## src/rtl/if_id_stage_pkg.sv

```systemverilog
// Shared MIPS decode constants and helpers for the IF/ID pipeline register.
package if_id_stage_pkg;

    localparam logic [5:0]  OP_RTYPE = 6'h00;
    localparam logic [5:0]  OP_J     = 6'h02;
    localparam logic [5:0]  OP_BEQ   = 6'h04;
    localparam logic [5:0]  OP_BNE   = 6'h05;
    localparam logic [5:0]  OP_LW    = 6'h23;
    localparam logic [5:0]  OP_SW    = 6'h2B;
    localparam logic [31:0] NOP_WORD = 32'h0000_0000;

    // Opcodes that read rt as a source operand (not as a destination).
    function automatic logic uses_rt(input logic [5:0] op);
        return (op == OP_RTYPE) || (op == OP_BEQ) || (op == OP_BNE) || (op == OP_SW);
    endfunction

endpackage

```

## src/rtl/if_id_stage_load_use_detect.sv

```systemverilog
// Combinational load-use hazard detect between the IF/ID slot and a load in ID/EX.
import if_id_stage_pkg::*;

module load_use_detect (
    input  logic       if_id_valid,
    input  logic [5:0] opcode,
    input  logic [4:0] rs,
    input  logic [4:0] rt,
    input  logic       id_ex_mem_read,
    input  logic [4:0] id_ex_rt,
    output logic       hazard
);

    logic rs_match;
    logic rt_match;

    assign rs_match = (id_ex_rt == rs);
    assign rt_match = (id_ex_rt == rt) && uses_rt(opcode);

    // $zero is never a real dependency, and an empty slot reads nothing.
    assign hazard = id_ex_mem_read && if_id_valid && (id_ex_rt != 5'd0)
                    && (rs_match || rt_match);

endmodule

```

## src/rtl/if_id_stage.sv

```systemverilog
// IF/ID pipeline register: holds fetched instruction and pc+4, decodes fields,
// stalls on load-use, squashes on taken branch/jump, counts stalls and flushes.
import if_id_stage_pkg::*;

module if_id_stage #(
    parameter int PC_W   = 10,
    parameter int DATA_W = 32,
    parameter int CNT_W  = 16
) (
    input  logic              pclk,
    input  logic              reset,
    input  logic [DATA_W-1:0] instruction,
    input  logic [PC_W-1:0]   pc_plus_4,
    input  logic              branch_taken,
    input  logic              jump,
    input  logic              id_ex_mem_read,
    input  logic [4:0]        id_ex_rt,
    output logic              pc_write,
    output logic              id_ex_bubble,
    output logic              if_id_valid,
    output logic [DATA_W-1:0] if_id_instr,
    output logic [PC_W-1:0]   if_id_pc_plus_4,
    output logic [5:0]        opcode,
    output logic [4:0]        rs,
    output logic [4:0]        rt,
    output logic [4:0]        rd,
    output logic [4:0]        shamt,
    output logic [5:0]        funct,
    output logic [DATA_W-1:0] imm_sext,
    output logic [25:0]       jump_target,
    output logic [CNT_W-1:0]  stall_cnt,
    output logic [CNT_W-1:0]  flush_cnt
);

    logic hazard;
    logic flush;

    assign opcode      = if_id_instr[31:26];
    assign rs          = if_id_instr[25:21];
    assign rt          = if_id_instr[20:16];
    assign rd          = if_id_instr[15:11];
    assign shamt       = if_id_instr[10:6];
    assign funct       = if_id_instr[5:0];
    assign imm_sext    = {{(DATA_W-16){if_id_instr[15]}}, if_id_instr[15:0]};
    assign jump_target = if_id_instr[25:0];

    load_use_detect u_load_use_detect (
        .if_id_valid    (if_id_valid),
        .opcode         (opcode),
        .rs             (rs),
        .rt             (rt),
        .id_ex_mem_read (id_ex_mem_read),
        .id_ex_rt       (id_ex_rt),
        .hazard         (hazard)
    );

    // A flush discards the stalled slot, so the stall is cancelled outright.
    assign flush        = branch_taken | jump;
    assign pc_write     = ~hazard | flush;
    assign id_ex_bubble = hazard & ~flush;

    always_ff @(posedge pclk or posedge reset) begin
        if (reset) begin
            if_id_instr     <= '0;
            if_id_pc_plus_4 <= '0;
            if_id_valid     <= 1'b0;
            stall_cnt       <= '0;
            flush_cnt       <= '0;
        end else if (flush) begin
            if_id_instr     <= NOP_WORD[DATA_W-1:0];
            if_id_pc_plus_4 <= '0;
            if_id_valid     <= 1'b0;
            if (flush_cnt != {CNT_W{1'b1}}) begin
                flush_cnt <= flush_cnt + 1'b1;
            end
        end else if (hazard) begin
            if (stall_cnt != {CNT_W{1'b1}}) begin
                stall_cnt <= stall_cnt + 1'b1;
            end
        end else begin
            if_id_instr     <= instruction;
            if_id_pc_plus_4 <= pc_plus_4;
            if_id_valid     <= 1'b1;
        end
    end

endmodule

```

## config.mk

```make
export PLATFORM = asap7
export DESIGN_NAME = if_id_stage
export DESIGN_NICKNAME = d
export VERILOG_FILES = /design/src/rtl/if_id_stage_pkg.sv /design/src/rtl/if_id_stage_load_use_detect.sv /design/src/rtl/if_id_stage.sv
export SDC_FILE = /design/constraint.sdc
export NUM_CORES = 1
export LEC_CHECK = 0
export ABC_AREA = 0
export BUFFER_PORTS_ARGS = -buffer_cell BUFx2_ASAP7_75t_R
export CAP_MARGIN = 25
export CORE_UTILIZATION = 25
export CORNER = WC
export DETAILED_ROUTE_END_ITERATION = 8
export HOLD_SLACK_MARGIN = 2.0
export SLEW_MARGIN = 20
export SYNTH_ARGS = -nofsm -noshare
export SYNTH_HDL_FRONTEND = slang
export SYNTH_SLANG_ARGS = --single-unit
export TNS_END_PERCENT = 20
```

## constraint.sdc

```tcl
# times in ps, capacitances in fF
create_clock -name pclk -period 590 [get_ports pclk]
set_clock_uncertainty 10 [all_clocks]
set_input_delay 29.5 -clock pclk [delete_from_list [all_inputs] [get_ports pclk]]
set_output_delay 29.5 -clock pclk [all_outputs]
set_load 5 [all_outputs]
```

# Word level (Yosys, flattened, before mapping)
# Cells that the tools add are included.
# op_classes
reduce_logical	12
eq_ne	8
addsub	2
n_mux	6
bitwise	5
# op_table
cell	count
2-to-1 mux 32 bit	2
adder 16 x 1 -> 16 bit (second input constant)	2
inequality test 16 bit (second input constant)	2
2-to-1 mux 10 bit	2
equality test 6 x 3 -> 1 bit (second input constant)	2
equality test 5 bit	2
equality test 6 bit (second input constant)	1
zero test 6 bit	1
nonzero test 5 bit	1
logical AND 1 bit	4
logical OR 1 bit	4
AND reduction 3 bit	1
2-to-1 mux 1 bit	2
inequality test 2 x 1 -> 1 bit (second input constant)	1
inverter 1 bit	2
OR 1 bit	2
AND reduction 2 bit	1
bitwise AND 1 bit	1
# totals
wordCells	38
out_inout_bits	167
reg_bits	75

# Depth between registers and ports, before layout
# Gate-level depths: netlist of run 1.
# depth
word_depth	9
depth_mapped	8

# By module
# Synthesis of run 1 repeated with hierarchy kept, for this count alone.
# unflattened
hier_cells	493
area_unflattened_um2	63.496
# by_module_without_submodules
module	instances	cells_each	area_each_um2	seq_area_each_um2
if_id_stage	1	472	60.711	28.431
load_use_detect	1	21	2.785	0.000

# Worst setup path before layout of run 1
# No wires, ideal clock.
# synth_timing
path_type	reg-to-reg
start	reg flush_cnt[9]
end	reg flush_cnt[10]
t_arrival_ps	438.9
period_less_slack_ps	488.8
setup_ps	39.9
path_stages_with_launch	7
setup_slack_ps	101.2
path_buffers	0
path_cell_list	DFFASRHQNx1 -> OR5x1 -> OR4x2 -> OAI21x1 -> OR4x2 -> OR3x2 -> XNOR2x1
# synth_between
elab_chain_cells	2
elab_cells_between_ends	3
classes_between	add/sub: 1; eq/ne: 1; reduce/logical: 1
# synth_lines
element	line_no	text
start: declaration	if_id_stage.sv:32	output logic [CNT_W-1:0] flush_cnt
start signal: assignment	if_id_stage.sv:74	flush_cnt <= flush_cnt + 1'b1;
parallel branches: the longest is 2 deep, another holds adder 16 x 1 -> 16 bit	n/a	
# Parallel ways; which one is timed is not known.
# A chain may end at the register's enable or synchronous reset.

# Final worst setup path of run 1
# layout_timing
start	reg if_id_instr[29]
end	out pc_write
# layout_between
elab_chain_cells	9
elab_cells_between_ends	12
classes_between	eq/ne: 3; bitwise: 2; reduce/logical: 7
# layout_lines
element	line_no	text
start: declaration	if_id_stage.sv:21	output logic [DATA_W-1:0] if_id_instr,
start signal: assignment	if_id_stage.sv:70	if_id_instr <= NOP_WORD[DATA_W-1:0];
start signal: assignment	if_id_stage.sv:81	if_id_instr <= instruction;
equality test 6 x 3 -> 1 bit / zero test 6 bit (equally long branches)	if_id_stage_pkg.sv:14	return (op == OP_RTYPE) || (op == OP_BEQ) || (op == OP_BNE) || (op == OP_SW);
logical OR 1 bit (2 in series)	if_id_stage_pkg.sv:14	
logical OR 1 bit *	if_id_stage_pkg.sv:14	
logical AND 1 bit *	if_id_stage_load_use_detect.sv:18	assign rt_match = (id_ex_rt == rt) && uses_rt(opcode);
logical OR 1 bit *	if_id_stage_load_use_detect.sv:22	&& (rs_match || rt_match);
logical AND 1 bit *	if_id_stage_load_use_detect.sv:22	
inverter 1 bit *	if_id_stage.sv:59	assign pc_write = ~hazard | flush;
OR 1 bit *	if_id_stage.sv:59	
end: declaration	if_id_stage.sv:18	output logic pc_write,
# Every way passes the cells marked *; elsewhere a longest branch is shown, timed or not.

==> results of run 1 <==
[synthesized netlist by cell type (2+ instances only)]
cell type                instances
AND2x2_ASAP7_75t_R               8
AND3x1_ASAP7_75t_R              44
AND4x1_ASAP7_75t_R               3
AND5x1_ASAP7_75t_R               4
AO21x1_ASAP7_75t_R              43
AOI21x1_ASAP7_75t_R              3
BUFx2_ASAP7_75t_R              100
BUFx3_ASAP7_75t_R                7
DFFASRHQNx1_ASAP7_75t_R         75
INVx1_ASAP7_75t_R               78
NAND2x1_ASAP7_75t_R              2
NOR2x1_ASAP7_75t_R               8
OA211x2_ASAP7_75t_R              3
OA21x2_ASAP7_75t_R               3
OAI21x1_ASAP7_75t_R              8
OR2x2_ASAP7_75t_R                2
OR3x1_ASAP7_75t_R               15
OR3x2_ASAP7_75t_R                2
OR4x1_ASAP7_75t_R                9
OR4x2_ASAP7_75t_R                4
OR5x1_ASAP7_75t_R                6
XNOR2x1_ASAP7_75t_R              8
XNOR2x2_ASAP7_75t_R             12
XOR2x2_ASAP7_75t_R              10
[worst max-delay path: cells and delay by family (launching register included)]
kind	cells	cell delay (ps)
buf+inv	3	116
simple gates	1	68
compound gates	2	116
flops	1	116
[per-layer routing]
layer  track usage  up-vias  wire length, um
M1               -     1891                -
M2           0.137     2629              614
M3           0.111      365              685
M4          0.0259      121              184
M5          0.0276        0              105
M6               0        0                0
M7               0        -                0
[state kept, by name (all words and copies together) (netlist names)]
signal and cells:
flush_cnt 16, if_id_instr 32, if_id_pc_plus_4 10, if_id_valid 1
stall_cnt 16
[power breakdown]
part           total (mW)  internal [mW]  leakage, nW  switching [mW]
registers           0.102         0.0927          158         0.00899
logic              0.0995         0.0417          789          0.0570
clock network      0.0787         0.0320         29.0          0.0467
total               0.280          0.166          977           0.113
[cell families (layout without fill, tap and decap cells)]
family | Yosys count | count (layout) | synth area share
AND/OR/NAND/NOR | 108 | 108 | 0.166
AO/OA/AOI/OAI | 61 | 62 | 0.0976
flip-flops | 75 | 75 | 0.467
other | 1 | 75 | 0.000719
XOR/XNOR | 30 | 30 | 0.0810
buffers and inverters | 186 | 411 | 0.187
[final timing paths]
kind                                       to  slack, ps  depth (start not counted)
min                        if_id_pc_plus_4[5]         10                          5
max reg2reg                     flush_cnt[10]         77                          6
max                                  pc_write         37                          6
min in group pclk          if_id_pc_plus_4[5]         18                          5
min reg2reg                     flush_cnt[15]         77                          1
max in group asynchronous     if_id_instr[22]        403                          7
[per-stage QoR]
step           total power [mW]  hold WS (ps)
2_1_floorplan             0.174          45.5
3_3_place_gp              0.196          71.7
3_5_place_dp              0.196          72.5
4_1_cts                   0.283          11.7
5_1_grt                   0.291          2.68
6_report                  0.280          9.98
[cell type report]
type / count / area share
repair buffers: 316 / 0.278
multi-input cells: 200 / 0.248
well taps: 114 / 0.0391
tie cells: 75 / 0.0386
clock buffers: 10 / 0.0132
clock inverters: 6 / 0.00687
inverters: 79 / 0.0412
flip-flops and latches: 75 / 0.335
[what timing repair did]
item,4_1_cts,5_1_grt
hold buffers,86,1
endpoints found under the setup margin,1,0
hold endpoints to repair,91,7
==> report_table.html, run 1 <==
<table>
<tr><th>Metric</th><th>Value</th></tr>
<tr><th colspan="2">Floorplan</th></tr>
<tr><td>Top-Level Pins</td><td>219</td></tr>
<tr><td>Area of the die</td><td>roughly 310 sq um</td></tr>
<tr><td>Die Span X</td><td>17.6 um</td></tr>
<tr><td>Starting utilization of the core area</td><td>0.254</td></tr>
<tr><td>Floorplan die height</td><td>17.6 um</td></tr>
<tr><td>Area of the placeable core</td><td>around 240 sq um</td></tr>
<tr><td>Number of rows in the core area</td><td>57</td></tr>
<tr><th colspan="2">Power and ir drop</th></tr>
<tr><td>Static Leak</td><td>977 nW</td></tr>
<tr><td>Total power density per cell area</td><td>roughly 3300 mW/mm^2</td></tr>
<tr><td>Maximum resistive drop on vdd</td><td>~0.00097 V</td></tr>
<tr><th colspan="2">Route</th></tr>
<tr><td>Via-per-instance ratio</td><td>about 5.7</td></tr>
<tr><td>Total iterations of the first detailed-routing run</td><td>2</td></tr>
<tr><td>Iteration-0 DRC Markers</td><td>111</td></tr>
<tr><td>Average wire length per cell after detail routing</td><td>about 1.8 um</td></tr>
<tr><td>Antenna Violating Nets Remaining</td><td>0</td></tr>
<tr><td>Via count</td><td>5006</td></tr>
<tr><td>Final routed wirelength across all metal layers</td><td>1590 um</td></tr>
<tr><td>DRC violations left</td><td>0</td></tr>
<tr><th colspan="2">STA</th></tr>
<tr><td>Time the worst path needs with I/O delays and setup</td><td>553 ps</td></tr>
<tr><td>Least-Margin Pin Slew</td><td>192 ps</td></tr>
<tr><td>Setup TNS Final</td><td>0 ps</td></tr>
<tr><td>Max_slew headroom</td><td>0.401</td></tr>
<tr><td>Hold Vio Cnt, Final</td><td>0</td></tr>
<tr><td>Max Transition Viols Final</td><td>0</td></tr>
<tr><td>Final setup slack of the worst path</td><td>around 37 ps</td></tr>
<tr><td>RSZ-0062 raised after global routing</td><td>no</td></tr>
<tr><td>Endpoints failing setup</td><td>0</td></tr>
<tr><td>Period utilization</td><td>0.937</td></tr>
<tr><td>Timing-limited maximum frequency</td><td>1.81 GHz</td></tr>
<tr><th colspan="2">Clock tree</th></tr>
<tr><td>Number of sinks on the clock net</td><td>75</td></tr>
<tr><td>Clock root cell</td><td>BUFx4_ASAP7_75t_R</td></tr>
<tr><td>Clock transition at path regs</td><td>40 ps</td></tr>
<tr><td>H-Tree Depth</td><td>3</td></tr>
<tr><td>CTS tree</td><td>done</td></tr>
<tr><td>Clock insertion delay at the later pin of the skew report</td><td>96 ps</td></tr>
<tr><td>Clock buffer count from CTS</td><td>9</td></tr>
<tr><td>Post-CTS Setup Bufs</td><td>0</td></tr>
<tr><td># resized after CTS</td><td>0</td></tr>
<tr><td>Clock tree buffer depth</td><td>2</td></tr>
<tr><th colspan="2">Place</th></tr>
<tr><td>Hpwl dp</td><td>1170 um</td></tr>
<tr><td>Count of buffers from port buffering</td><td>218</td></tr>
<tr><td>Setup slack after placement</td><td>81.2 ps</td></tr>
<tr><td>Cell count after placement</td><td>769</td></tr>
<tr><td>RePlAce Congestion</td><td>0.524</td></tr>
<tr><td>Placed Area</td><td>approximately 76 sq um</td></tr>
<tr><th colspan="2">Global route</th></tr>
<tr><td>Largest net degree at the start of global routing</td><td>51</td></tr>
<tr><td>Remaining Overflow, GRT</td><td>0</td></tr>
<tr><td>Wire length of the first global-routing pass</td><td>roughly 2400 um</td></tr>
<tr><td>Overall fraction of global-route tracks in use</td><td>0.0609</td></tr>
<tr><td>Number of global-route vias before repair</td><td>about 4700</td></tr>
<tr><th colspan="2">Setup path</th></tr>
<tr><td>Data required time at the worst endpoint</td><td>551 ps</td></tr>
<tr><td>Critical path capture point type</td><td>output port</td></tr>
<tr><td>Cell-by-cell trace of the critical path</td><td>INVx1, AND5x1, OA211x2, OA21x2, INVx1, BUFx2</td></tr>
<tr><td>First element of the critical path</td><td>if_id_instr[29]</td></tr>
<tr><td>Cell type with the highest occurrence count on the critical path</td><td>INVx1_ASAP7_75t_R</td></tr>
<tr><td>WP data arrival</td><td>514 ps</td></tr>
<tr><td>Delay of the slowest cell on the worst path</td><td>between 100 and 150 ps</td></tr>
<tr><td>Kind of critical path</td><td>reg -&gt; out</td></tr>
<tr><td>Cell with the largest stage delay on the worst path</td><td>DFFASRHQNx1_ASAP7_75t_R</td></tr>
<tr><td>Startpoint types</td><td>flip-flop</td></tr>
<tr><td>R2R Path Start</td><td>flush_cnt[9]</td></tr>
<tr><td>Max Fanout on Critical Path</td><td>13</td></tr>
<tr><th colspan="2">Yosys</th></tr>
<tr><td>Synth async-reset ratio</td><td>1.00</td></tr>
<tr><td>Synthesized netlist cell count</td><td>461</td></tr>
<tr><td>Flops &amp; latches, synth</td><td>75</td></tr>
<tr><td>Top cell type by total area after synthesis</td><td>DFFASRHQNx1_ASAP7_75t_R</td></tr>
<tr><td>Dominant register cell in the synthesized netlist</td><td>DFFASRHQNx1_ASAP7_75t_R</td></tr>
<tr><td>YS warnings</td><td>1</td></tr>
<tr><td>Sequential element share of the synthesized area</td><td>0.467</td></tr>
<tr><td>Mean instance size in the synthesized netlist</td><td>~0.13 sq um</td></tr>
<tr><td>Post-synth design cell area</td><td>a little over 60 sq um</td></tr>
<tr><td>Largest cells by area after synthesis</td><td>DFFASRHQNx1_ASAP7_75t_R 47%, BUFx2_ASAP7_75t_R 12%, AND3x1_ASAP7_75t_R 6.3%, AO21x1_ASAP7_75t_R 6.2%, INVx1_ASAP7_75t_R 5.6%</td></tr>
<tr><td>Netlist cell types</td><td>28</td></tr>
<tr><td>Synth top area share</td><td>0.467</td></tr>
<tr><th colspan="2">Final layout</th></tr>
<tr><td>Cell Count, Final, Fillers Out</td><td>875</td></tr>
<tr><td>Commonest non-fill, non-tap cells in the layout</td><td>309 x BUFx2_ASAP7_75t_R, 77 x INVx1_ASAP7_75t_R, 75 x DFFASRHQNx1_ASAP7_75t_R, 75 x TIEHIx1_ASAP7_75t_R, 44 x AND3x1_ASAP7_75t_R</td></tr>
<tr><td>Most common cell after layout, fill and taps aside</td><td>BUFx2_ASAP7_75t_R</td></tr>
<tr><td>Growth of design area from synthesis to finish</td><td>39.6%</td></tr>
<tr><td>Number of diodes added for antenna fixing</td><td>0</td></tr>
<tr><td>Register Area</td><td>~28 sq um</td></tr>
<tr><td>Total area of multi-input combinational cells</td><td>21.1 sq um</td></tr>
<tr><td>Proportion of layout cells with a drive suffix above 1</td><td>0.501</td></tr>
<tr><td>Number of nets in the final layout</td><td>808</td></tr>
<tr><td>Design Area, Final</td><td>approximately 85 sq um</td></tr>
<tr><td>Final core occ</td><td>0.355</td></tr>
<tr><td>Number of fillers in the final layout</td><td>between 1000 and 1500</td></tr>
<tr><th colspan="2">Hold path</th></tr>
<tr><td>Hold Path Class</td><td>in -&gt; async</td></tr>
<tr><th colspan="2">Job</th></tr>
<tr><td>Number of max-cap violations</td><td>0</td></tr>
<tr><th colspan="2">Status</th></tr>
<tr><td>Outcome</td><td>finished clean</td></tr>
</table>
Note: power is estimated with default switching activity, not from simulation.
==> inputs of run 2 (changes only) <==
==> constraint.sdc (replaced) <==
# times in ps, capacitances in fF
create_clock -name pclk -period 720 [get_ports pclk]
set_clock_uncertainty 10 [all_clocks]
set_input_delay 36 -clock pclk [delete_from_list [all_inputs] [get_ports pclk]]
set_output_delay 36 -clock pclk [all_outputs]
set_load 5 [all_outputs]
==> run 2 against run 1 <==
Against the previous run: core utilization down 0.055 points; first-iteration DRC count down 25%; routed wire length down 1.2%; setup slack better by 50 ps; die area unchanged; combinational power down 18%; clock power down 18%.
==> report_table.html, run 2 (synthesis results as in run 1) <==
<table>
<tr><th>Metric</th><th>Value</th></tr>
<tr><th colspan="2">Route</th></tr>
<tr><td>Antenna Violating Nets Remaining</td><td>0 (unchanged)</td></tr>
<tr><td>Total iterations of the first detailed-routing run</td><td>3 (+1)</td></tr>
<tr><td>Iteration-0 DRC Markers</td><td>83 (-25%)</td></tr>
<tr><td>Via count</td><td>4988 (-0.36%)</td></tr>
<tr><td>Average wire length per cell after detail routing</td><td>1.80 um (-1.2%)</td></tr>
<tr><td>DRC violations left</td><td>0 (unchanged)</td></tr>
<tr><td>Final routed wirelength across all metal layers</td><td>1570 um (-1.2%)</td></tr>
<tr><td>Via-per-instance ratio</td><td>5.70 (-0.36%)</td></tr>
<tr><th colspan="2">Setup path</th></tr>
<tr><td>WP data arrival</td><td>587 ps (+74 ps)</td></tr>
<tr><td>Startpoint types</td><td>flip-flop</td></tr>
<tr><td>Cell-by-cell trace of the critical path</td><td>INVx1, AND5x1, OA211x2, OA21x2, INVx1, BUFx2</td></tr>
<tr><td>Delay of the slowest cell on the worst path</td><td>124 ps (+8 ps)</td></tr>
<tr><td>Buf+Inv Stages, Crit Path</td><td>3 (unchanged)</td></tr>
<tr><td>Total number of cells along the worst setup path</td><td>6 (unchanged)</td></tr>
<tr><td>Data required time at the worst endpoint</td><td>674 ps (+124 ps)</td></tr>
<tr><td>Worst reg2reg path endpoint</td><td>if_id_instr[9]</td></tr>
<tr><td>Kind of critical path</td><td>reg -&gt; out</td></tr>
<tr><td>Register-to-Register Setup Slack</td><td>160 ps (+83 ps)</td></tr>
<tr><td>End point of the critical path</td><td>pc_write</td></tr>
<tr><td>Top cell family by delay on the critical path</td><td>compound AO/OA/AOI/OAI gates</td></tr>
<tr><td>First element of the critical path</td><td>if_id_instr[27]</td></tr>
<tr><td>R2R Path Start</td><td>if_id_instr[27]</td></tr>
<tr><td>Cell type with the highest occurrence count on the critical path</td><td>INVx1_ASAP7_75t_R</td></tr>
<tr><td>Max Fanout on Critical Path</td><td>40 (+27)</td></tr>
<tr><td>Cell with the largest stage delay on the worst path</td><td>OA21x2_ASAP7_75t_R</td></tr>
<tr><td>Critical path capture point type</td><td>output port</td></tr>
<tr><td>FF-to-FF path depth</td><td>6 (unchanged)</td></tr>
<tr><th colspan="2">Power and ir drop</th></tr>
<tr><td>Switching share of total power</td><td>0.391 (-0.0111)</td></tr>
<tr><td>Relative contribution of the clock network to total power</td><td>0.281 (about the same)</td></tr>
<tr><td>Static Leak</td><td>967 nW (-0.99%)</td></tr>
<tr><td>Post-route total power</td><td>229 uW (-18%)</td></tr>
<tr><td>Comb pwr share</td><td>0.355 (about the same)</td></tr>
<tr><td>Psw</td><td>89.7 uW (-20%)</td></tr>
<tr><td>Int Pwr</td><td>139 uW (-17%)</td></tr>
<tr><td>Maximum resistive drop on vdd</td><td>0.000904 V (-6.8%)</td></tr>
<tr><td>Sequential cell fraction of total power</td><td>0.364 (about the same)</td></tr>
<tr><td>Total power density per cell area</td><td>2710 mW/mm^2 (-18%)</td></tr>
<tr><th colspan="2">Global route</th></tr>
<tr><td>Wire length of the first global-routing pass</td><td>2380 um (-0.50%)</td></tr>
<tr><td>Remaining Overflow, GRT</td><td>0 (unchanged)</td></tr>
<tr><td>Overall fraction of global-route tracks in use</td><td>0.0607 (-0.000205)</td></tr>
<tr><td>Largest net degree at the start of global routing</td><td>52 (+2.0%)</td></tr>
<tr><td>Number of global-route vias before repair</td><td>4812 (+1.5%)</td></tr>
<tr><th colspan="2">Floorplan</th></tr>
<tr><td>Floorplan die height</td><td>17.6 um (unchanged)</td></tr>
<tr><td>Number of rows in the core area</td><td>57 (unchanged)</td></tr>
<tr><td>Area of the placeable core</td><td>239 sq um (unchanged)</td></tr>
<tr><td>Area of the die</td><td>310 sq um (unchanged)</td></tr>
<tr><td>Die Span X</td><td>17.6 um (unchanged)</td></tr>
<tr><td>Top-Level Pins</td><td>219 (unchanged)</td></tr>
<tr><td>Starting utilization of the core area</td><td>0.254 (unchanged)</td></tr>
<tr><th colspan="2">STA</th></tr>
<tr><td>Hold Vio Cnt, Final</td><td>0 (unchanged)</td></tr>
<tr><td>Max_slew headroom</td><td>0.259 (-0.142)</td></tr>
<tr><td>Time the worst path needs with I/O delays and setup</td><td>633 ps</td></tr>
<tr><td>Setup TNS Final</td><td>0 ps (unchanged)</td></tr>
<tr><td>Max Transition Viols Final</td><td>0 (unchanged)</td></tr>
<tr><td>RSZ-0062 raised after global routing</td><td>no</td></tr>
<tr><td>Timing-limited maximum frequency</td><td>1.58 GHz</td></tr>
<tr><td>Endpoints failing setup</td><td>0 (unchanged)</td></tr>
<tr><td>Period utilization</td><td>0.880</td></tr>
<tr><td>Least-Margin Pin Slew</td><td>237 ps (+45.5 ps)</td></tr>
<tr><th colspan="2">Clock tree</th></tr>
<tr><td>Clock tree buffer depth</td><td>2 (unchanged)</td></tr>
<tr><td>Clock root cell</td><td>BUFx4_ASAP7_75t_R</td></tr>
<tr><td>Clock buffer count from CTS</td><td>9 (unchanged)</td></tr>
<tr><td>Number of sinks on the clock net</td><td>75 (unchanged)</td></tr>
<tr><td>CTS tree</td><td>done</td></tr>
<tr><td>H-Tree Depth</td><td>3 (unchanged)</td></tr>
<tr><td>Clock transition at path regs</td><td>38 ps (-2 ps)</td></tr>
<tr><td># resized after CTS</td><td>0 (unchanged)</td></tr>
<tr><td>Clock insertion delay at the later pin of the skew report</td><td>94 ps (-2 ps)</td></tr>
<tr><td>Post-CTS Setup Bufs</td><td>0 (unchanged)</td></tr>
<tr><th colspan="2">Hold path</th></tr>
<tr><td>Hold Path Class</td><td>in -&gt; reg</td></tr>
<tr><td>Worst Hold Launch</td><td>branch_taken</td></tr>
<tr><th colspan="2">Place</th></tr>
<tr><td>RePlAce Congestion</td><td>0.524 (about the same)</td></tr>
<tr><td>Placed Area</td><td>75.8 sq um (-0.54%)</td></tr>
<tr><td>Cell count after placement</td><td>765 (-0.52%)</td></tr>
<tr><td>Count of buffers from port buffering</td><td>218 (unchanged)</td></tr>
<tr><td>Hpwl dp</td><td>1160 um (-0.33%)</td></tr>
<tr><th colspan="2">Final layout</th></tr>
<tr><td>Top flop regs</td><td>if_id_instr x32, flush_cnt x16, stall_cnt x16</td></tr>
<tr><td>Number of nets in the final layout</td><td>808 (unchanged)</td></tr>
<tr><td>Number of flip-flops under the largest register name</td><td>32 (unchanged)</td></tr>
<tr><td>Cell Count, Final, Fillers Out</td><td>875 (unchanged)</td></tr>
<tr><td>Number of diodes added for antenna fixing</td><td>0 (unchanged)</td></tr>
<tr><td>Final core occ</td><td>0.354 (-0.000549)</td></tr>
<tr><td>Number of fillers in the final layout</td><td>1230 (+4.8%)</td></tr>
<tr><td>Commonest non-fill, non-tap cells in the layout</td><td>312 x BUFx2_ASAP7_75t_R, 77 x INVx1_ASAP7_75t_R, 75 x DFFASRHQNx1_ASAP7_75t_R, 75 x TIEHIx1_ASAP7_75t_R, 44 x AND3x1_ASAP7_75t_R</td></tr>
<tr><td>Most common cell after layout, fill and taps aside</td><td>BUFx2_ASAP7_75t_R</td></tr>
<tr><td>Growth of design area from synthesis to finish</td><td>39.4%</td></tr>
<tr><td>Design Area, Final</td><td>84.8 sq um (-0.15%)</td></tr>
<tr><td>Register bank with the most flops</td><td>if_id_instr</td></tr>
<tr><td>Proportion of layout cells with a drive suffix above 1</td><td>0.501 (unchanged)</td></tr>
<tr><th colspan="2">Job</th></tr>
<tr><td>Number of max-cap violations</td><td>0 (unchanged)</td></tr>
<tr><th colspan="2">Status</th></tr>
<tr><td>Outcome</td><td>finished clean</td></tr>
</table>
==> run 2: area by class of cell <==
cell class                 count  area [sq um]  area share
clock buffer                  11          1.30      0.0153
tie                           75          3.28      0.0387
multi-input combinational    199          21.0       0.247
sequential                    75          28.4       0.335
clock inverter                 5         0.423     0.00499
inverter                      79          3.50      0.0413
timing repair buffer         317          23.6       0.278
tap                          114          3.32      0.0392
==> run 2: timing repair <==
| action | 4_1_cts | 5_1_grt |
|---|---|---|
| hold buffers | 88 | 2 |
| endpoints found under the setup margin | 0 | 0 |
| hold endpoints to repair | 93 | 14 |
==> run 2: through the flow <==
step | setup WS, ps | hold slack, ps
floorplan | 229 | 52.0
global placement | 150 | 73.9
detailed placement | 152 | 73.2
CTS | 80.2 | 4.93
global route | 53.0 | 5.74
finish | 86.7 | 9.73
==> run 2: how the worst min path moves through the flow <==
stage	to	depth (start not counted)	slack, ps
finish	if_id_valid	3	10
global route	if_id_valid	3	6
CTS	if_id_valid	3	5
detailed placement	if_id_valid	2	73
global placement	if_id_valid	2	74
floorplan	if_id_instr[0]	2	52
==> run 2: power groups by stage <==
| stage | Sequential [mW] | Combinational, mW | Clock [mW] |
|---|---|---|---|
| floorplan | 0.0847 | 0.0583 | 0 |
| global placement | 0.0857 | 0.0745 | 0 |
| detailed placement | 0.0856 | 0.0747 | 0 |
| CTS | 0.0836 | 0.0813 | 0.0667 |
| global route | 0.0842 | 0.0851 | 0.0698 |
| finish | 0.0836 | 0.0813 | 0.0645 |
==> run 2: worst reg2reg max path: stages (launching register included) <==
cell and delay, ps:
DFFASRHQNx1_ASAP7_75t_R 114, INVx1_ASAP7_75t_R 47, AND5x1_ASAP7_75t_R 69, OA211x2_ASAP7_75t_R 41, OA21x2_ASAP7_75t_R 124, BUFx2_ASAP7_75t_R 90
AO21x1_ASAP7_75t_R 37
==> run 2: per-layer routing <==
layer	vias up	routed length, um	track usage
M7	-	0	0
M5	0	108	0.0266
M1	1891	-	-
M4	125	208	0.0320
M3	369	686	0.114
M6	0	0	0
M2	2603	569	0.128
==> inputs of run 3 (changes only) <==
--- a/config.mk
+++ b/config.mk
@@ -12,6 +12,7 @@
 export CORNER = WC
 export DETAILED_ROUTE_END_ITERATION = 8
 export HOLD_SLACK_MARGIN = 2.0
+export PLACE_DENSITY_LB_ADDON = 0.1
 export SLEW_MARGIN = 20
 export SYNTH_ARGS = -nofsm -noshare
 export SYNTH_HDL_FRONTEND = slang
==> run 3 against run 2 <==
Against the previous run: combinational power shrank 0.6%; first-iteration DRC count grew 48%; core utilization shrank 0.10 points; maximum frequency shrank 1.8%; via count grew 1.3%; setup slack lost 12 ps; hold slack lost 2.5 ps; total power grew 2.7%.
==> report_table.html, run 3 (synthesis results as in run 1) <==
<table>
<tr><th>Metric</th><th>Value</th></tr>
<tr><th colspan="2">Status</th></tr>
<tr><td>Outcome</td><td>finished clean</td></tr>
<tr><th colspan="2">Clock tree</th></tr>
<tr><td># resized after CTS</td><td>0 (unchanged)</td></tr>
<tr><td>Number of buffers inserted by hold repair at cts</td><td>84 (-4.5%)</td></tr>
<tr><td>Post-CTS Setup Bufs</td><td>0 (unchanged)</td></tr>
<tr><td>H-Tree Depth</td><td>3 (unchanged)</td></tr>
<tr><td>Clock buffer count from CTS</td><td>9 (unchanged)</td></tr>
<tr><td>Clock root cell</td><td>BUFx4_ASAP7_75t_R</td></tr>
<tr><td>Clock transition at path regs</td><td>36 ps (-3 ps)</td></tr>
<tr><td>Clock tree buffer depth</td><td>2 (unchanged)</td></tr>
<tr><td>Clock insertion delay at the later pin of the skew report</td><td>92 ps (about the same)</td></tr>
<tr><td>CTS tree</td><td>done</td></tr>
<tr><td>Number of sinks on the clock net</td><td>75 (unchanged)</td></tr>
<tr><th colspan="2">STA</th></tr>
<tr><td>Hold Vio Cnt, Final</td><td>0 (unchanged)</td></tr>
<tr><td>Max_slew headroom</td><td>0.391 (+0.132)</td></tr>
<tr><td>Least-Margin Pin Slew</td><td>195 ps (-42.4 ps)</td></tr>
<tr><td>Time the worst path needs with I/O delays and setup</td><td>645 ps (+11.9 ps)</td></tr>
<tr><td>Period utilization</td><td>0.896 (+0.0165)</td></tr>
<tr><td>Max Transition Viols Final</td><td>0 (unchanged)</td></tr>
<tr><td>Endpoints failing setup</td><td>0 (unchanged)</td></tr>
<tr><td>RSZ-0062 raised after global routing</td><td>no</td></tr>
<tr><td>Timing-limited maximum frequency</td><td>1.55 GHz (-1.8%)</td></tr>
<tr><td>Setup TNS Final</td><td>0 ps (unchanged)</td></tr>
<tr><td>Worst Hold Margin</td><td>7.22 ps (-2.51 ps)</td></tr>
<tr><th colspan="2">Place</th></tr>
<tr><td>RePlAce Congestion</td><td>0.515 (-1.8%)</td></tr>
<tr><td>Count of buffers from port buffering</td><td>218 (unchanged)</td></tr>
<tr><td>Cell count after placement</td><td>767 (+0.26%)</td></tr>
<tr><td>Hpwl dp</td><td>1200 um (+3.3%)</td></tr>
<tr><th colspan="2">Setup path</th></tr>
<tr><td>WP data arrival</td><td>599 ps (+12 ps)</td></tr>
<tr><td>Top cell family by delay on the critical path</td><td>buffers and inverters</td></tr>
<tr><td>Cell-by-cell trace of the critical path</td><td>INVx1, AND5x1, OA211x2, OA21x2, BUFx6f, BUFx6f, BUFx6f, INVx1, BUFx2</td></tr>
<tr><td>Buf+Inv Stages, Crit Path</td><td>6 (+3)</td></tr>
<tr><td>Startpoint types</td><td>flip-flop</td></tr>
<tr><td>Max Fanout on Critical Path</td><td>13 (-68%)</td></tr>
<tr><td>Kind of critical path</td><td>reg -&gt; out</td></tr>
<tr><td>Delay of the slowest cell on the worst path</td><td>114 ps (-10 ps)</td></tr>
<tr><td>Data required time at the worst endpoint</td><td>674 ps (about the same)</td></tr>
<tr><td>Critical path capture point type</td><td>output port</td></tr>
<tr><td>Cell type with the highest occurrence count on the critical path</td><td>BUFx6f_ASAP7_75t_R</td></tr>
<tr><td>Cell with the largest stage delay on the worst path</td><td>DFFASRHQNx1_ASAP7_75t_R</td></tr>
<tr><th colspan="2">Route</th></tr>
<tr><td>Average wire length per cell after detail routing</td><td>1.88 um (+4.4%)</td></tr>
<tr><td>Final routed wirelength across all metal layers</td><td>1630 um (+3.7%)</td></tr>
<tr><td>Antenna Violating Nets Remaining</td><td>0 (unchanged)</td></tr>
<tr><td>DRC violations left</td><td>0 (unchanged)</td></tr>
<tr><td>Iteration-0 DRC Markers</td><td>123 (+48%)</td></tr>
<tr><td>Via count</td><td>5054 (+1.3%)</td></tr>
<tr><td>Total iterations of the first detailed-routing run</td><td>3 (unchanged)</td></tr>
<tr><td>Via-per-instance ratio</td><td>5.82 (+2.0%)</td></tr>
<tr><th colspan="2">Hold path</th></tr>
<tr><td>Hold Path Class</td><td>in -&gt; reg</td></tr>
<tr><th colspan="2">Floorplan</th></tr>
<tr><td>Starting utilization of the core area</td><td>0.254 (unchanged)</td></tr>
<tr><td>Die Span X</td><td>17.6 um (unchanged)</td></tr>
<tr><td>Floorplan die height</td><td>17.6 um (unchanged)</td></tr>
<tr><td>Number of rows in the core area</td><td>57 (unchanged)</td></tr>
<tr><td>Area of the placeable core</td><td>239 sq um (unchanged)</td></tr>
<tr><td>Area of the die</td><td>310 sq um (unchanged)</td></tr>
<tr><td>Top-Level Pins</td><td>219 (unchanged)</td></tr>
<tr><th colspan="2">Power and ir drop</th></tr>
<tr><td>Maximum resistive drop on vdd</td><td>0.000892 V (-1.3%)</td></tr>
<tr><td>Static Leak</td><td>977 nW (+1.0%)</td></tr>
<tr><td>Total power density per cell area</td><td>2790 mW/mm^2 (+3.0%)</td></tr>
<tr><th colspan="2">Job</th></tr>
<tr><td>Number of max-cap violations</td><td>0 (unchanged)</td></tr>
<tr><th colspan="2">Final layout</th></tr>
<tr><td>Number of nets in the final layout</td><td>803 (-0.62%)</td></tr>
<tr><td>Register bank with the most flops</td><td>if_id_instr</td></tr>
<tr><td>Commonest non-fill, non-tap cells in the layout</td><td>304 x BUFx2_ASAP7_75t_R, 77 x INVx1_ASAP7_75t_R, 75 x DFFASRHQNx1_ASAP7_75t_R, 75 x TIEHIx1_ASAP7_75t_R, 44 x AND3x1_ASAP7_75t_R</td></tr>
<tr><td>Top flop regs</td><td>if_id_instr x32, flush_cnt x16, stall_cnt x16</td></tr>
<tr><td>Most common cell after layout, fill and taps aside</td><td>BUFx2_ASAP7_75t_R</td></tr>
<tr><td>Cell Count, Final, Fillers Out</td><td>869 (-0.69%)</td></tr>
<tr><td>Growth of design area from synthesis to finish</td><td>39.0%</td></tr>
<tr><td>Proportion of layout cells with a drive suffix above 1</td><td>0.497 (-0.00397)</td></tr>
<tr><td>Number of diodes added for antenna fixing</td><td>0 (unchanged)</td></tr>
<tr><td>Number of fillers in the final layout</td><td>1248 (+1.5%)</td></tr>
<tr><td>Number of flip-flops under the largest register name</td><td>32 (unchanged)</td></tr>
<tr><th colspan="2">Global route</th></tr>
<tr><td>Wire length of the first global-routing pass</td><td>2480 um (+4.4%)</td></tr>
<tr><td>Overall fraction of global-route tracks in use</td><td>0.0630 (+0.00237)</td></tr>
<tr><td>Largest net degree at the start of global routing</td><td>49 (-5.8%)</td></tr>
<tr><td>Number of global-route vias before repair</td><td>4892 (+1.7%)</td></tr>
<tr><td>Remaining Overflow, GRT</td><td>0 (unchanged)</td></tr>
</table>
run 3: worst register-to-register path: stages, from the launching register on:
cell and delay, ps:
DFFASRHQNx1_ASAP7_75t_R 114, INVx1_ASAP7_75t_R 46, AND5x1_ASAP7_75t_R 67, OA211x2_ASAP7_75t_R 40, OA21x2_ASAP7_75t_R 58, BUFx6f_ASAP7_75t_R 48
BUFx6f_ASAP7_75t_R 38, BUFx6f_ASAP7_75t_R 37, BUFx2_ASAP7_75t_R 40, AO21x1_ASAP7_75t_R 31
run 3: area by class of cell:
| cell class | instances | area [sq um] | share of cell area |
|---|---|---|---|
| tie | 75 | 3.28 | 0.0388 |
| clock inverter | 2 | 0.175 | 0.00207 |
| timing repair buffer | 312 | 23.2 | 0.274 |
| inverter | 79 | 3.50 | 0.0414 |
| sequential | 75 | 28.4 | 0.336 |
| clock buffer | 13 | 1.71 | 0.0202 |
| tap | 114 | 3.32 | 0.0393 |
| multi-input combinational | 199 | 21.0 | 0.248 |
run 3: where the power goes:
group	switching [mW]	total (mW)	internal (mW)	leakage (nW)
sequential	0.00766	0.0839	0.0761	158
combinational	0.0467	0.0808	0.0334	785
clock	0.0348	0.0708	0.0360	33.7
total	0.0891	0.236	0.145	977
run 3: final timing paths:
path / start / endpoint / slack (ps) / depth (start not counted)
worst max-delay path: if_id_instr[29] / pc_write / 75 / 9
worst max register to register: if_id_instr[29] / if_id_pc_plus_4[2] / 165 / 9
worst min register to register: flush_cnt[15] / flush_cnt[15] / 77 / 1
max in group asynchronous: reset / if_id_instr[8] / 485 / 5
min in group asynchronous: reset / if_id_instr[14] / 24 / 4
worst min-delay path: instruction[29] / if_id_instr[29] / 7 / 4
run 3: layer usage:
metal	vias to the layer above	track usage	wire length, um	share of wire
M1	1877	-	-	-
M2	2750	0.139	643	0.39
M3	319	0.120	725	0.44
M4	108	0.0231	169	0.10
M5	0	0.0286	92	0.056
M6	0	0	0	0
M7	-	0	0	0
run 3: through the flow:
step | instance area, sq um | setup slack [ps] | util | power (mW)
after floorplan | 64.1 | 229 | - | 0.143
after global placement | 75.8 | 134 | 0.317 | 0.161
after detailed placement | 76.2 | 129 | 0.318 | 0.161
after CTS | 84.2 | 67.7 | 0.352 | 0.239
after global routing | 84.5 | 46.7 | 0.353 | 0.245
final | 84.5 | 74.9 | 0.353 | 0.236
